Note: the PDK is modified. The flow below ran on IHP SG13G2 with a modified .lib file, in which the cells' delays, pin capacitances and power were randomly rescaled. The results are therefore not those of the original IHP SG13G2. The other PDK files (.lef, .gds, wire RC) are unchanged.

==> config.mk <==
export PLATFORM = ihp-sg13g2
export DESIGN_NAME = fifo_wr_arbiter
export DESIGN_NICKNAME = d
export VERILOG_FILES = /design/src/rtl/fifo_wr_arbiter.sv
export SDC_FILE = /design/constraint.sdc
export NUM_CORES = 1
export LEC_CHECK = 0
export BUFFER_PORTS_ARGS = -buffer_cell sg13g2_buf_2
export CAP_MARGIN = 25
export CORE_AREA = 24 24 87 90
export DETAILED_ROUTE_END_ITERATION = 8
export DIE_AREA = 0 0 111 114
export LIB_FILES = /design/modified/sg13g2_stdcell_typ_1p20V_25C.lib
export PLACE_DENSITY_LB_ADDON = 0.1
export RECOVER_POWER = 50
export SLEW_MARGIN = 20
export SYNTH_ARGS = -nofsm -noshare
export SYNTH_HDL_FRONTEND = slang
export SYNTH_SLANG_ARGS = --single-unit
export TNS_END_PERCENT = 100
==> constraint.sdc <==
create_clock -name clk -period 2.47 [get_ports clk]
set_input_delay 0.247 -clock clk [delete_from_list [all_inputs] [get_ports clk]]
set_output_delay 0.247 -clock clk [all_outputs]
set_load 0.05 [all_outputs]
==> src/rtl/fifo_wr_arbiter.sv <==
// Round-robin arbiter sharing one FIFO write port among NUM_REQ producers.
// Each grant may burst up to MAX_BURST words; the FIFO full flag is honoured every cycle.
module fifo_wr_arbiter #(
  parameter int DATA_WIDTH = 8,
  parameter int NUM_REQ    = 4,
  parameter int MAX_BURST  = 4
) (
  input  logic                          clk,
  input  logic                          rst_n,
  input  logic [NUM_REQ-1:0]            req_valid,
  input  logic [NUM_REQ-1:0]            req_last,
  input  logic [NUM_REQ*DATA_WIDTH-1:0] req_data,
  output logic [NUM_REQ-1:0]            req_ready,
  input  logic                          fifo_full,
  output logic                          fifo_wr_en,
  output logic [DATA_WIDTH-1:0]         fifo_data_in,
  output logic [$clog2(NUM_REQ)-1:0]    grant_id,
  output logic                          busy
);

  localparam int                ID_W     = $clog2(NUM_REQ);
  localparam int                CNT_W    = $clog2(MAX_BURST + 1);
  localparam logic [ID_W:0]     NREQ     = (ID_W + 1)'(NUM_REQ);
  localparam logic [CNT_W-1:0]  CNT_LAST = CNT_W'(MAX_BURST - 1);
  localparam logic [ID_W-1:0]   ID_LAST  = ID_W'(NUM_REQ - 1);

  typedef enum logic {ARB, LOCK} state_t;

  state_t            state_q, state_d;
  logic [ID_W-1:0]   grant_id_q, grant_id_d;
  logic [ID_W-1:0]   rr_last_q, rr_last_d;
  logic [CNT_W-1:0]  burst_cnt_q, burst_cnt_d;
  logic              busy_q, busy_d;

  logic              any_req;
  logic [ID_W-1:0]   pick;
  logic              owner_valid;
  logic              owner_last;

  // Rotating priority scan starting just after the last owner; the sum is one
  // bit wider so a single conditional subtract handles non-power-of-2 NUM_REQ.
  always_comb begin
    logic [ID_W:0] idx;
    logic          found;
    idx     = '0;
    found   = 1'b0;
    pick    = '0;
    any_req = |req_valid;
    for (int k = 1; k <= NUM_REQ; k++) begin
      idx = {1'b0, rr_last_q} + (ID_W + 1)'(k);
      if (idx >= NREQ) idx = idx - NREQ;
      if (!found && req_valid[idx[ID_W-1:0]]) begin
        found = 1'b1;
        pick  = idx[ID_W-1:0];
      end
    end
  end

  always_comb begin
    owner_valid  = 1'b0;
    owner_last   = 1'b0;
    fifo_data_in = '0;
    req_ready    = '0;
    for (int i = 0; i < NUM_REQ; i++) begin
      if (grant_id_q == ID_W'(i)) begin
        owner_valid  = req_valid[i];
        owner_last   = req_last[i];
        fifo_data_in = req_data[i*DATA_WIDTH +: DATA_WIDTH];
        req_ready[i] = (state_q == LOCK) & ~fifo_full;
      end
    end
    fifo_wr_en = (state_q == LOCK) & owner_valid & ~fifo_full;
  end

  always_comb begin
    state_d     = state_q;
    grant_id_d  = grant_id_q;
    rr_last_d   = rr_last_q;
    burst_cnt_d = burst_cnt_q;
    busy_d      = busy_q;
    case (state_q)
      ARB: begin
        if (any_req) begin
          grant_id_d  = pick;
          busy_d      = 1'b1;
          burst_cnt_d = '0;
          state_d     = LOCK;
        end
      end
      LOCK: begin
        // A stalled owner (valid but FIFO full) keeps the grant without consuming burst budget.
        if (fifo_wr_en && !(owner_last || burst_cnt_q == CNT_LAST)) begin
          burst_cnt_d = burst_cnt_q + 1'b1;
        end else if (fifo_wr_en || !owner_valid) begin
          rr_last_d   = grant_id_q;
          busy_d      = 1'b0;
          burst_cnt_d = '0;
          state_d     = ARB;
        end
      end
      default: state_d = ARB;
    endcase
  end

  always_ff @(posedge clk or negedge rst_n) begin
    if (!rst_n) begin
      state_q     <= ARB;
      grant_id_q  <= '0;
      rr_last_q   <= ID_LAST;
      burst_cnt_q <= '0;
      busy_q      <= 1'b0;
    end else begin
      state_q     <= state_d;
      grant_id_q  <= grant_id_d;
      rr_last_q   <= rr_last_d;
      burst_cnt_q <= burst_cnt_d;
      busy_q      <= busy_d;
    end
  end

  assign grant_id = grant_id_q;
  assign busy     = busy_q;

endmodule
==> ihp-sg13g2_excerpts/config.mk <==
# Excerpt of ihp-sg13g2/config.mk
# The design's config.mk overrides what is set with ?=.
export DONT_USE_CELLS += \
sg13g2_lgcp_1 \
sg13g2_sighold \
sg13g2_slgcp_1 \
sg13g2_dfrbp_2
export MIN_ROUTING_LAYER    ?= Metal2
export MAX_ROUTING_LAYER    ?= Metal5
==> ihp-sg13g2_excerpts/tech.lef <==
# Excerpt of ihp-sg13g2/lef/sg13g2_tech.lef
LAYER Metal2
  TYPE ROUTING ;
  DIRECTION VERTICAL ;
  PITCH 0.48 ;
  WIDTH 0.20 ;
END Metal2
LAYER Metal3
  TYPE ROUTING ;
  DIRECTION HORIZONTAL ;
  PITCH 0.42 ;
  WIDTH 0.20 ;
END Metal3
LAYER Metal4
  TYPE ROUTING ;
  DIRECTION VERTICAL ;
  PITCH 0.48 ;
  WIDTH 0.20 ;
END Metal4
LAYER Metal5
  TYPE ROUTING ;
  DIRECTION HORIZONTAL ;
  PITCH 0.42 ;
  WIDTH 0.20 ;
END Metal5
# Excerpt of ihp-sg13g2/lef/sg13g2_stdcell.lef
SITE CoreSite
  CLASS CORE ;
  SIZE 0.48 BY 3.78 ;
END CoreSite
==> ihp-sg13g2_excerpts/setRC.tcl <==
# Excerpt of ihp-sg13g2/setRC.tcl
# Resistance in kohm and capacitance in pF, per um of wire. Final timing uses extracted values instead.
set_layer_rc -layer Metal2 -resistance 2.53519E-03 -capacitance 1.69121E-04
set_layer_rc -layer Metal3 -resistance 1.54329E-03 -capacitance 1.82832E-04
set_layer_rc -layer Metal4 -resistance 6.31424E-04 -capacitance 1.66454E-04
set_layer_rc -layer Metal5 -resistance 6.84051E-04 -capacitance 8.57431E-05
set_wire_rc -signal -resistance 2.07259E-03 -capacitance 1.73072E-04
set_wire_rc -clock -resistance 2.48603E-03 -capacitance 1.44812E-04
==> ihp-sg13g2_excerpts/modified/cells.lib <==
/* Modified .lib (not the original IHP SG13G2 values) */
/* An excerpt, not the whole library; the values are the modified ones that the flow read. Cells:
   for some kinds of gate, the type with the most total area after synthesis (run 1). It also covers
   part of the worst setup path after layout (run 1). Delay tables are given for some arcs of that
   path, cut to the rows and columns near its slews and loads. Where several tables fit an arc's
   edges, the slowest sets its delay; tables that set no delay on this path are left out. The other
   tables are samples, cut to their first index points. Other cells, attributes and tables are
   omitted. */
/* /design/modified/sg13g2_stdcell_typ_1p20V_25C.lib (modified) */
library (sg13g2_stdcell_typ_1p20V_25C) {
  delay_model : table_lookup;
  capacitive_load_unit (1,pf);
  leakage_power_unit : "1pW";
  time_unit : "1ns";
  voltage_unit : "1V";
  nom_voltage : 1.2;
  power_lut_template (POWER_7x7ds1) {
    variable_1 : input_transition_time;
    variable_2 : total_output_net_capacitance;
  }
  lu_table_template (TIMING_DELAY_7x7ds1) {
    variable_1 : input_net_transition;
    variable_2 : total_output_net_capacitance;
  }
  power_lut_template (passive_POWER_7x1ds1) {
    variable_1 : input_transition_time;
  }
  cell (sg13g2_a21oi_1) {
    area : 9.072;
    cell_leakage_power : 82.4234;
    pin (Y) {
      direction : "output";
      function : "!((A1*A2)+B1)";
      timing () {
        related_pin : "A1";
        timing_sense : negative_unate;
        timing_type : combinational;
        cell_rise (TIMING_DELAY_7x7ds1) {
          index_1 ("0.0186, 0.0966");
          index_2 ("0.001, 0.0234, 0.039");
          values ( \
            "0.0647361, 0.24661, 0.370856", \
            "0.100254, 0.291404, 0.416234" \
          );
        }
      }
    }
    pin (A1) {
      direction : "input";
      capacitance : 0.00352629;
    }
    pin (A2) {
      direction : "input";
      capacitance : 0.0035679;
    }
    pin (B1) {
      direction : "input";
      capacitance : 0.0033676;
    }
  }
  cell (sg13g2_and4_1) {
    area : 14.5152;
    cell_leakage_power : 78.9927;
    pin (X) {
      direction : "output";
      function : "(A*B*C*D)";
      timing () {
        related_pin : "A";
        timing_sense : positive_unate;
        timing_type : combinational;
        cell_rise (TIMING_DELAY_7x7ds1) {
          index_1 ("0.0186, 0.0966");
          index_2 ("0.001, 0.0234");
          values ( \
            "0.171812, 0.296941", \
            "0.217229, 0.343394" \
          );
        }
      }
    }
    pin (A) {
      direction : "input";
      capacitance : 0.00227498;
    }
    pin (B) {
      direction : "input";
      capacitance : 0.00239596;
    }
    pin (C) {
      direction : "input";
      capacitance : 0.00239154;
    }
    pin (D) {
      direction : "input";
      capacitance : 0.00239918;
    }
  }
  cell (sg13g2_buf_1) {
    area : 7.2576;
    pin (X) {
      direction : "output";
      function : "A";
      timing () {
        related_pin : "A";
        timing_sense : positive_unate;
        timing_type : combinational;
        cell_rise (TIMING_DELAY_7x7ds1) {
          index_1 ("0.3294, 0.6408");
          index_2 ("0.0234, 0.039, 0.0648, 0.108");
          values ( \
            "0.322299, 0.391436, 0.505297, 0.696148", \
            "0.395923, 0.464466, 0.578183, 0.768325" \
          );
        }
      }
    }
    pin (A) {
      direction : "input";
      capacitance : 0.00224076;
    }
  }
  cell (sg13g2_buf_2) {
    area : 9.072;
    pin (X) {
      direction : "output";
      function : "A";
      timing () {
        related_pin : "A";
        timing_sense : positive_unate;
        timing_type : combinational;
        cell_fall (TIMING_DELAY_7x7ds1) {
          index_1 ("0.0186, 0.0966");
          index_2 ("0.0468, 0.078, 0.1296");
          values ( \
            "0.194883, 0.250753, 0.342144", \
            "0.254637, 0.310641, 0.401977" \
          );
        }
      }
    }
    pin (A) {
      direction : "input";
      capacitance : 0.00259307;
    }
  }
  cell (sg13g2_buf_8) {
    area : 23.5872;
    cell_leakage_power : 387.906;
    pin (X) {
      direction : "output";
      function : "A";
    }
    pin (A) {
      direction : "input";
      capacitance : 0.00848012;
    }
  }
  cell (sg13g2_dfrbpq_1) {
    area : 48.9888;
    cell_leakage_power : 520.726;
    pin (Q) {
      direction : "output";
      function : "IQ";
      timing () {
        related_pin : "CLK";
        timing_sense : non_unate;
        timing_type : rising_edge;
        cell_rise (TIMING_DELAY_7x7ds1) {
          index_1 ("0.0186, 0.0966, 0.174");
          index_2 ("0.039, 0.0648");
          values ( \
            "0.450282, 0.572461", \
            "0.515328, 0.636898", \
            "0.558741, 0.680292" \
          );
        }
      }
    }
    pin (CLK) {
      direction : "input";
      capacitance : 0.00296356;
      internal_power () {
        rise_power (passive_POWER_7x1ds1) {
          index_1 ("0.0186, 0.0966");
          values ( \
            "0.0175644, 0.0169502" \
          );
        }
      }
    }
    pin (D) {
      direction : "input";
      capacitance : 0.00151899;
    }
    pin (RESET_B) {
      direction : "input";
      capacitance : 0.00544273;
    }
    ff (IQ,IQN) {
      clear : "RESET_B'";
      clocked_on : "CLK";
      next_state : "D";
    }
  }
  cell (sg13g2_inv_1) {
    area : 5.4432;
    cell_leakage_power : 47.2524;
    pin (Y) {
      direction : "output";
      function : "!(A)";
      timing () {
        related_pin : "A";
        timing_sense : negative_unate;
        timing_type : combinational;
        cell_rise (TIMING_DELAY_7x7ds1) {
          index_1 ("0.0186, 0.0966, 0.174");
          index_2 ("0.001, 0.0234, 0.039");
          values ( \
            "0.0294075, 0.121403, 0.183236", \
            "0.0569618, 0.182152, 0.246449", \
            "0.0707268, 0.230273, 0.302069" \
          );
        }
      }
    }
    pin (A) {
      direction : "input";
      capacitance : 0.00398576;
    }
  }
  cell (sg13g2_mux4_1) {
    area : 38.1024;
    cell_leakage_power : 334.782;
    pin (X) {
      direction : "output";
      function : "(A0*(!S0*!S1))+(A1*(S0*!S1))+(A2*(!S0*S1))+(A3*(S0*S1))";
      timing () {
        related_pin : "S0";
        timing_sense : negative_unate;
        timing_type : combinational;
        when : "(A2 * !A3 * S1)";
        cell_fall (TIMING_DELAY_7x7ds1) {
          index_1 ("0.3294, 0.6408");
          index_2 ("0.001, 0.0234, 0.039");
          values ( \
            "0.37106, 0.471715, 0.521382", \
            "0.440461, 0.541451, 0.590954" \
          );
        }
      }
      internal_power () {
        related_pin : "S1";
        rise_power (POWER_7x7ds1) {
          index_1 ("0.0186, 0.0966, 0.174");
          index_2 ("0.001, 0.0234, 0.039");
          values ( \
            "0.00855194, 0.00889602, 0.00894858", \
            "0.00888935, 0.00930611, 0.00933348", \
            "0.00920209, 0.00951731, 0.00960011" \
          );
        }
      }
    }
    pin (A0) {
      direction : "input";
      capacitance : 0.00392318;
    }
    pin (A1) {
      direction : "input";
      capacitance : 0.00389123;
    }
    pin (A2) {
      direction : "input";
      capacitance : 0.00392128;
    }
    pin (A3) {
      direction : "input";
      capacitance : 0.00400836;
    }
    pin (S0) {
      direction : "input";
      capacitance : 0.0116308;
    }
    pin (S1) {
      direction : "input";
      capacitance : 0.00707545;
    }
  }
  cell (sg13g2_nand3_1) {
    area : 9.072;
    cell_leakage_power : 69.7478;
    pin (Y) {
      direction : "output";
      function : "!(A*B*C)";
      timing () {
        related_pin : "A";
        timing_sense : negative_unate;
        timing_type : combinational;
        cell_rise (TIMING_DELAY_7x7ds1) {
          index_1 ("0.0186, 0.0966, 0.174");
          index_2 ("0.001, 0.0234, 0.039");
          values ( \
            "0.0389403, 0.135869, 0.201592", \
            "0.0749272, 0.201199, 0.269035", \
            "0.0927846, 0.253115, 0.328768" \
          );
        }
      }
    }
    pin (A) {
      direction : "input";
      capacitance : 0.00359971;
    }
    pin (B) {
      direction : "input";
      capacitance : 0.00376186;
    }
    pin (C) {
      direction : "input";
      capacitance : 0.00372396;
    }
  }
  cell (sg13g2_nor4_1) {
    area : 10.8864;
    cell_leakage_power : 94.7737;
    pin (Y) {
      direction : "output";
      function : "!(A+B+C+D)";
      timing () {
        related_pin : "A";
        timing_sense : negative_unate;
        timing_type : combinational;
        cell_rise (TIMING_DELAY_7x7ds1) {
          index_1 ("0.0186, 0.0966, 0.174");
          index_2 ("0.001, 0.0234");
          values ( \
            "0.143679, 0.474426", \
            "0.17504, 0.506755", \
            "0.195935, 0.530698" \
          );
        }
      }
      internal_power () {
        related_pin : "D";
        rise_power (POWER_7x7ds1) {
          index_1 ("0.0186, 0.0966");
          index_2 ("0.001, 0.0234, 0.039");
          values ( \
            "0.00507135, 0.00550323, 0.00548675", \
            "0.00483352, 0.00517781, 0.00522097" \
          );
        }
      }
    }
    pin (A) {
      direction : "input";
      capacitance : 0.00328543;
    }
    pin (B) {
      direction : "input";
      capacitance : 0.0033033;
    }
    pin (C) {
      direction : "input";
      capacitance : 0.00326956;
    }
    pin (D) {
      direction : "input";
      capacitance : 0.00311585;
    }
  }
  cell (sg13g2_o21ai_1) {
    area : 9.072;
    cell_leakage_power : 77.2504;
    pin (Y) {
      direction : "output";
      function : "!((A1+A2)*B1)";
      timing () {
        related_pin : "A1";
        timing_sense : negative_unate;
        timing_type : combinational;
        cell_rise (TIMING_DELAY_7x7ds1) {
          index_1 ("0.0186, 0.0966");
          index_2 ("0.001, 0.0234");
          values ( \
            "0.112294, 0.375693", \
            "0.160185, 0.430134" \
          );
        }
      }
    }
    pin (A1) {
      direction : "input";
      capacitance : 0.00394471;
    }
    pin (A2) {
      direction : "input";
      capacitance : 0.0039085;
    }
    pin (B1) {
      direction : "input";
      capacitance : 0.00375527;
    }
  }
  cell (sg13g2_or4_1) {
    area : 14.5152;
    cell_leakage_power : 73.2243;
    pin (X) {
      direction : "output";
      function : "(A+B+C+D)";
      timing () {
        related_pin : "A";
        timing_sense : positive_unate;
        timing_type : combinational;
        cell_rise (TIMING_DELAY_7x7ds1) {
          index_1 ("0.0186, 0.0966, 0.174");
          index_2 ("0.001, 0.0234");
          values ( \
            "0.099974, 0.203043", \
            "0.163732, 0.266575", \
            "0.207791, 0.312461" \
          );
        }
      }
    }
    pin (A) {
      direction : "input";
      capacitance : 0.00346772;
    }
    pin (B) {
      direction : "input";
      capacitance : 0.00334618;
    }
    pin (C) {
      direction : "input";
      capacitance : 0.00330228;
    }
    pin (D) {
      direction : "input";
      capacitance : 0.00319227;
    }
  }
}
(results with the modified .lib)
# Use of the excerpt's cells after synthesis (run 1)
[synth_cells_by_type]
columns = ["cell_type", "count", "total_area_um2"]
rows = [
  ["dfrbpq_1", 9, 440.9],
  ["mux4_1", 10, 381.0],
  ["nor4_1", 5, 54.4],
  ["o21ai_1", 6, 54.4],
  ["inv_1", 9, 49.0],
  ["buf_8", 2, 47.2],
  ["a21oi_1", 5, 45.4],
  ["nand3_1", 4, 36.3],
  ["and4_1", 2, 29.0],
  ["buf_2", 3, 27.2],
  ["or4_1", 1, 14.5],
  ["types not in the excerpt (9)", 22, 241.2],
  ["all cells", 78, 1420.6],
]

# Cell delays on the worst setup path of the routed design (run 1)
# Loads are pin plus wire capacitance. Wire resistance can move a delay away from a plain table lookup.
[layout_launch]
path_type = "register to output"
launch_clock_arrival_ns = 0.2653
[layout_arcs]
columns = ["cell_type", "arc", "edge_in_out", "wire_delay_in_ns", "input_slew_ns", "load_cap_pF", "cell_delay_ns", "out_arrival_ns"]
rows = [
  ["dfrbpq_1", "CLK to Q", "rise to rise", 0.0000, 0.0930, 0.0542, 0.5835, 0.8487],
  ["buf_1", "A to X", "rise to rise", 0.0008, 0.3800, 0.0570, 0.4824, 1.3319],
  ["mux4_1", "S0 to X", "rise to fall", 0.0006, 0.3768, 0.0042, 0.3961, 1.7285],
  ["buf_2", "A to X", "fall to fall", 0.0000, 0.0606, 0.0555, 0.2418, 1.9704],
]
[layout_path_end]
t_arrival_ns = 1.9716
required_ns = 2.2230
setup_slack_ns = 0.2514

(results with the modified .lib)
==> metrics.txt, run 1 <==
status complete, no violations; postcts setup bufs 0; WL final approximately 4300 µm; dpl ws roughly 0.56 ns; io pins between 50 and 60; final setup TNS 0 ns; gr usage total 4.77%; GR Layer Usage Metal3 under 10%; IO buf count 58; RSZ-0062 raised after global routing false; largest net degree at the start of global routing 9; flops & latches, synth 9; max-slew violations 0; Die W between 100 and 150 µm; Num CTS Buffers 3; synthesized cell area 0.00142 mm²; syn nets 121; clock sink count 9; largest fanout on the critical path 7; # resized after CTS 0; area grow syn2layout 36.0%; grt Metal4 use 0%; DR WL Metal4 1 µm; Distinct cells, synth 20; CTS Hold Bufs 0; Slew headroom around 85%; clock-pin slew on the worst setup and hold paths around 0.090 ns; Metal2 wire length about 2500 µm; required time of the critical path 2.22 ns; Yosys top cell by area dfrbpq_1; pins over their fanout limit 0; Initial Util 37.4%; Final min period 2.22 ns; count of final setup violators 0; Pre-antenna DRT Iters 4; dpl hpwl around 3800 µm; Synth top area share a little under a third; DR WL Metal3 roughly 1700 µm; Iter 0 DRT Violations 50; RD Place Congestion 0.561; number of global-route vias before repair 891; Synth Instances between 70 and 80; maximum VDD drop about 8.6 mV; Top Usage Layer GRT Metal2; core area 0.00380 mm²; CTS Buffer Depth 2; Cell Pwr Density 659 mW/mm²; Startpoint Class flip-flop; H-tree levels 1; Leak between 0.1 and 0.15 µW; Final nets between 150 and 200; Congestion Overflow GR 0; CP Class flip-flop to primary output; vias between 800 and 900; drc violations 0; final hold violation count 0; Layout Skew 0.00178 ns; post-route setup slack ~0.25 ns; tap cells 0; num rows 16; Chip Height between 100 and 150 µm; largest cells by area after synthesis dfrbpq_1 31%, mux4_1 27%, mux2_1 5.1%; fraction of layout cells with a size suffix above 1 42.4%; final clock period utilization by the worst path 89.8%; Setup crit end kind primary output; DR WL/cell 30.6 µm; CTS tree built; Max Freq between 400 and 500 MHz; fill count ~240; Die Footprint between 0.01 and 0.015 mm²; clock latency on the worst-skew pair roughly 0.27 ns; antenna viol nets, final 0; Syn. warnings 1; initial antenna violation count 0; Antenna Cells 0; Clock Tree Root buf_2; max cap viols 0; global-route wire length before repair between 6000 and 7000 µm; Arr. time, crit path ~2.0 ns; class of the worst hold path input port to async pin; Avg Inst Size Synth about 18 µm²; grt Metal2 use 13.1%; vias per inst around 6; Primary FF master, synth dfrbpq_1; sequential fraction of the synthesis area a little under a third; Slew @ Worst Pin approximately 0.38 ns
[layout by cell type (no fill, tap or decap), drive strengths merged, types with 4 or more instances in the layout]
cell and count:
buf 66, mux4 10, inv 9, dfrbpq 9, o21ai 6, a21oi 5, nor4 5, nand3 4
mux2 4
[metal layers]
| metal | up-vias | part of all wire [%] |
|---|---|---|
| Metal1 | 434 | - |
| Metal2 | 384 | 59 |
| Metal3 | 2 | 41 |
| Metal4 | 0 | 0.023 |
| Metal5 | - | 0 |
[cell usage after synthesis (all sizes together), types with 3 or more instances]
cell type and number:
mux2 4, mux4 10, nor2b 3, and2 3
nor4 5, inv 9, buf 5, a21oi 5
o21ai 6, nand3 4, dfrbpq 9, nor2 3
[power by group]
part           total (µW)  internal, µW  switching [µW]
sequential            490           428            61.8
combinational         719           343             376
clock                64.4          30.4            33.9
[through the flow]
step | utilization [%] | hold WS, ns | power (µW) | std cells | area, µm²
final | 50.8 | 0.317 | 1270 | 139 | 1930
after global routing | 50.8 | 0.304 | 1330 | 139 | 1930
after CTS | 51.0 | 0.263 | 1290 | 139 | 1940
after detailed placement | 50.0 | 0.496 | 1230 | 135 | 1900
after global placement | 50.0 | 0.487 | 1220 | 135 | 1900
after floorplan | - | 0.412 | 1090 | 78 | 1420
[path summary, 6_finish.rpt]
| path | startpoint | to | slack, ns | cells past startpoint |
|---|---|---|---|---|
| min | rst_n | rr_last_q[0] | 0.32 | 1 |
| max | grant_id[1] | fifo_data_in[0] | 0.25 | 3 |
| max in group asynchronous | rst_n | grant_id[1] | 1.63 | 2 |
| min in group clk | req_valid[2] | grant_id[0] | 0.46 | 3 |
| max reg2reg | grant_id[1] | rr_last_q[0] | 0.56 | 4 |
| min reg2reg | burst_cnt_q[2] | burst_cnt_q[2] | 0.55 | 2 |
[logic make-up after synthesis]
| logic type | Yosys count | share of synthesized area (%) |
|---|---|---|
| and+or+nand+nor | 28 | 19.8 |
| muxes | 14 | 31.9 |
| buffers and inverters | 14 | 8.69 |
| AOI/OAI and AO/OA | 13 | 8.55 |
| DFF | 9 | 31.0 |
[worst max-delay path, stage by stage, from the launching register on]
cell and delay [ns]:
dfrbpq_1 0.58, buf_1 0.48, mux4_1 0.40, buf_2 0.24
[registers in the layout (all words and copies together) (netlist names)]
name         flops
state_q          1
busy             1
grant_id         2
rr_last_q        2
burst_cnt_q      3
[final cells by class]
type | count | area, µm² | area share [%]
multi-input combinational | 55 | 856 | 44.3
inverter | 9 | 49.0 | 2.54
clock buffer | 4 | 36.3 | 1.88
timing repair buffer | 62 | 550 | 28.5
sequential | 9 | 441 | 22.8
No activity file was read; power rests on OpenSTA's default activity.
==> run 2, diff against run 1 <==
Settings changed: CTS_CLUSTER_SIZE from default to 6, PLACE_DENSITY from default to 0.76, PLACE_DENSITY_LB_ADDON 0.1 to default.
(results with the modified .lib)
==> metrics.txt, run 2 (same netlist as run 1, synthesis figures left out) <==
Die Footprint 0.0127 mm² (unchanged); number of global-route vias before repair 874 (-1.9%); Antenna Cells 0 (unchanged); RSZ-0062 raised after global routing false; vias 811 (-1.1%); max reg flops 3 (unchanged); gr usage total 4.82% (+0.049 points); fraction of layout cells with a size suffix above 1 43.9% (+1.4 points); Placed Cells 135 (unchanged); class of the worst hold path input port to async pin; Arr. time, crit path 1.96 ns (about the same); Cell Pwr Density 657 mW/mm² (-0.25%); core area 0.00380 mm² (unchanged); max-slew violations 0 (unchanged); fill count 241 (-0.82%); Congestion Overflow GR 0 (unchanged); largest net degree at the start of global routing 9 (unchanged); Num CTS Buffers 3 (unchanged); final clock period utilization by the worst path 89.3% (-0.47 points); drc violations 0 (unchanged); Slew headroom 85.0% (+0.20 points); tap cells 0 (unchanged); CTS tree built; Clock Tree Root buf_2; total power 1270 µW (about the same); dpl hpwl 3870 µm (+3.0%); Startpoint Class flip-flop; clock latency on the worst-skew pair 0.26 ns (about the same); pins over their fanout limit 0 (unchanged); final non-filler cell total 139 (unchanged); Iter 0 DRT Violations 68 (+36%); vias per inst 5.83 (-1.1%); required time of the critical path 2.22 ns (about the same); Layout Skew 0.00571 ns (+0.00393 ns); commonest non-fill, non-tap cell in the layout buf_2; io pins 59 (unchanged); CTS Buffer Depth 2 (unchanged); Setup crit end kind primary output; Max Freq 453 MHz (+0.53%); H-tree levels 1 (unchanged); WHS 0.339 ns (+0.0221 ns); largest fanout on the critical path 6 (-1); Die W 111 µm (unchanged); Leak 0.113 µW (about the same); initial antenna violation count 0 (unchanged); clock sink count 9 (unchanged); multi-input logic area 856 µm² (unchanged); Final min period 2.21 ns (-0.0117 ns); antenna viol nets, final 0 (unchanged); final setup TNS 0 ns (unchanged); Slew @ Worst Pin 0.375 ns (-0.00508 ns); Chip Height 114 µm (unchanged); area grow syn2layout 36.3%; Initial Util 37.4% (unchanged); count of final setup violators 0 (unchanged); Top reg by flops burst_cnt_q; status complete, no violations; clock-pin slew on the worst setup and hold paths 0.08 ns (about the same); postcts setup bufs 0 (unchanged); most frequent cells in the layout 61 x buf_2, 10 x mux4_1, 9 x inv_1, 9 x dfrbpq_1, 6 x o21ai_1; Pre-antenna DRT Iters 4 (unchanged); maximum VDD drop 3.12 mV (-64%); WL final 4290 µm (+0.70%); DR WL/cell 30.9 µm (+0.70%); num rows 16 (unchanged); Storage cell area 441 µm² (unchanged); max cap viols 0 (unchanged); Final nets 183 (unchanged); CP Class flip-flop to primary output; IO buf count 58 (unchanged); global-route wire length before repair 6360 µm (-0.69%); Worst R2R Path Depth 4 (unchanged); RD Place Congestion 0.537 (-4.2%); final hold violation count 0 (unchanged)
==> run 2: cell type report <==
type	count	share of cell area, %
inverter	9	2.53
multi-input combinational	55	44.2
timing repair buffer	62	28.6
clock buffer	4	1.87
sequential	9	22.8
==> run 2: power breakdown <==
group,switching (µW),internal [µW],total (µW)
Clock,31.1,30.3,61.6
Combinational,383,344,728
Sequential,54.1,429,483
==> run 2: worst paths after layout <==
check	to	slack, ns	startpoint
max in group asynchronous	burst_cnt_q[0]	1.65	rst_n
hold / removal	grant_id[0]	0.34	rst_n
setup reg to reg	burst_cnt_q[0]	0.66	grant_id[0]
setup / recovery	fifo_data_in[1]	0.26	grant_id[1]
min in group clk	grant_id[1]	0.49	req_valid[2]
hold reg to reg	burst_cnt_q[2]	0.54	burst_cnt_q[2]
==> run 2: timing repair <==
| action | CTS | global route |
|---|---|---|
| resized for setup | 1 | 1 |
| hold buffers | 0 | 0 |
| endpoints found under the setup margin | 4 | 4 |
==> run 2: layer usage <==
layer   vias to the layer above  wire, µm  global-route usage, %  share of wire, %
Metal1                      434         -                      -                 -
Metal2                      365      2720                   13.8                63
Metal3                       12      1530                   6.48                36
Metal4                        0        36                      0              0.84
Metal5                        -         0                      0                 0
==> run 2: critical path, cell delays in order (launching register included) <==
cell and delay [ns]:
dfrbpq_1 0.49, buf_2 0.38, buf_1 0.35, mux4_1 0.24, buf_2 0.24
==> run 2: through the flow <==
step                      cell area, µm²  utilization (%)  setup slack [ns]
after detailed placement            1900             50.0             0.326
final                               1940             50.9             0.263
after CTS                           1940             51.0            0.0698
after global placement              1900             50.0             0.388
after global routing                1940             50.9             0.110
after floorplan                     1420                -             0.292
==> run 3, diff against run 2 <==
Settings changed: CORE_AREA 24 24 87 90 to default, CORE_MARGIN from default to 24, CORE_UTILIZATION from default to 30, CTS_BUF_LIST from default to sg13g2_buf_4 sg13g2_buf_8 sg13g2_buf_16, DIE_AREA 0 0 111 114 to default, PLACE_DENSITY 0.76 to 0.66.
(results with the modified .lib)
==> metrics.txt, run 3 (same netlist as run 1, synthesis figures left out) <==
core area 0.00441 mm² (+16%); Arr. time, crit path 1.97 ns (about the same); CTS tree built; r2r startpoint grant_id[1]; Die W 117 µm (+5.2%); gr usage total 4.44% (-0.37 points); Final min period 2.22 ns (+0.0151 ns); Chip Height 117 µm (+2.5%); worst-path cell chain buf_2 > buf_1 > mux4_1 > buf_2; Max Freq 450 MHz (-0.68%); Placed Cells 136 (+0.74%); max reg flops 3 (unchanged); Antenna Cells 0 (unchanged); pins over their fanout limit 0 (unchanged); # resized after CTS 0 (-1); num rows 17 (+1); WL final 4470 µm (+4.1%); Final nets 184 (+0.55%); tap cells 0 (unchanged); largest fanout on the critical path 7 (+1); RD Place Congestion 0.525 (-2.4%); io pins 59 (unchanged); status complete, no violations; number of global-route vias before repair 861 (-1.5%); Slew headroom 84.7% (-0.31 points); clock sink count 9 (unchanged); dpl hpwl 3940 µm (+1.8%); Top delay family on crit path buffers and inverters; CTS Buffer Depth 2 (unchanged); postcts setup bufs 0 (unchanged); largest net degree at the start of global routing 9 (unchanged); Num CTS Buffers 3 (unchanged); r2r endpoint rr_last_q[1]; Startpoint Class flip-flop; multi-input logic area 856 µm² (unchanged); maximum VDD drop 2.66 mV (-15%); Clock Tree Root buf_4; final hold violation count 0 (unchanged); Critical Path Max Stage Delay 0.50 ns (about the same); CP Class flip-flop to primary output; commonest non-fill, non-tap cell in the layout buf_2; H-tree levels 1 (unchanged); Top reg by flops burst_cnt_q; fraction of layout cells with a size suffix above 1 43.6% (-0.31 points); Iter 0 DRT Violations 25 (-63%); antenna viol nets, final 0 (unchanged); initial antenna violation count 0 (unchanged); DR WL Metal4 21 µm (-42%); Die Footprint 0.0136 mm² (+7.8%); Leak 0.151 µW (+34%); Setup crit end kind primary output; Initial Util 32.2% (-5.1 points); RSZ-0062 raised after global routing false; final setup TNS 0 ns (unchanged); class of the worst hold path input port to async pin; clock-pin slew on the worst setup and hold paths 0.06 ns (-0.02 ns); Metal2 wire length 2860 µm (+5.3%); Pre-antenna DRT Iters 4 (unchanged); IO buf count 58 (unchanged); number of cells on the critical path 4 (unchanged); crit path from grant_id[0]; final clock period utilization by the worst path 90.0% (+0.61 points); count of final setup violators 0 (unchanged); max cap viols 0 (unchanged); Storage cell area 441 µm² (unchanged); Congestion Overflow GR 0 (unchanged); area grow syn2layout 38.3%; final non-filler cell total 140 (+0.72%); Worst R2R Path Depth 4 (unchanged); CP max stage cell dfrbpq_1; post-route setup slack 0.248 ns (-0.0151 ns); DR WL Metal3 1580 µm (+3.3%); most frequent cells in the layout 57 x buf_2, 10 x mux4_1, 9 x inv_1, 9 x dfrbpq_1; vias per inst 5.89 (+0.88%); Post-DP Area 0.00191 mm² (+0.57%); Top cell by count, worst path buf_2; global-route wire length before repair 6520 µm (+2.5%); Layout Skew 0.00179 ns (-0.00392 ns); vias 824 (+1.6%); worst path bufs/invs 3 (unchanged); clock latency on the worst-skew pair 0.28 ns (+0.02 ns); CTS Hold Bufs 0 (unchanged); Cell Pwr Density 669 mW/mm² (+1.8%); reg2reg setup slack 0.64 ns (-0.02 ns); required time of the critical path 2.22 ns (about the same); Slew @ Worst Pin 0.383 ns (+0.00785 ns); DR WL/cell 31.9 µm (+3.4%); max-slew violations 0 (unchanged); total power 1310 µW (+3.3%); fill count 272 (+13%); drc violations 0 (unchanged); final instance area 0.00197 mm² (+1.5%); dpl ws 0.579 ns (+0.253 ns)
==> run 3: metal layers <==
metal / vias to the layer above / global-route usage, % / part of all wire, %
Metal1: 435 / - / -
Metal2: 381 / 12.6 / 64
Metal3: 8 / 6.01 / 35
Metal4: 0 / 0 / 0.47
Metal5: - / 0 / 0
==> run 3: layout make-up <==
cell class,count,area share (%)
multi-input cells,55,43.6
repair buffers,63,28.5
inverters,9,2.49
clock buffers,4,2.95
flip-flops and latches,9,22.4
==> run 3: worst max path at each step <==
stage / to / slack, ns
3_5_place_dp: fifo_data_in[3] / 0.58
5_1_grt: fifo_data_in[0] / 0.09
6_report: fifo_data_in[6] / 0.25
4_1_cts: fifo_data_in[3] / 0.23
2_1_floorplan: req_ready[0] / 0.29
3_3_place_gp: fifo_data_in[3] / 0.61
==> run 3: metrics by stage <==
stage / utilization [%] / hold slack [ns]
2_1_floorplan: - / 0.412
3_3_place_gp: 43.4 / 0.481
3_5_place_dp: 43.4 / 0.503
4_1_cts: 44.7 / 0.295
5_1_grt: 44.5 / 0.387
6_report: 44.5 / 0.390
==> run 3: worst reg2reg max path: stages (launching register included) <==
cell and delay (ns):
dfrbpq_1 0.52, mux4_1 0.41, a22oi_1 0.22, a21oi_1 0.26
mux2_1 0.22
==> run 3: report_power, final <==
group / switching [µW] / internal, µW / total, µW
combinational: 390 / 346 / 736
sequential: 55.2 / 431 / 486
clock: 35.4 / 56.5 / 92.0
total: 480 / 834 / 1310
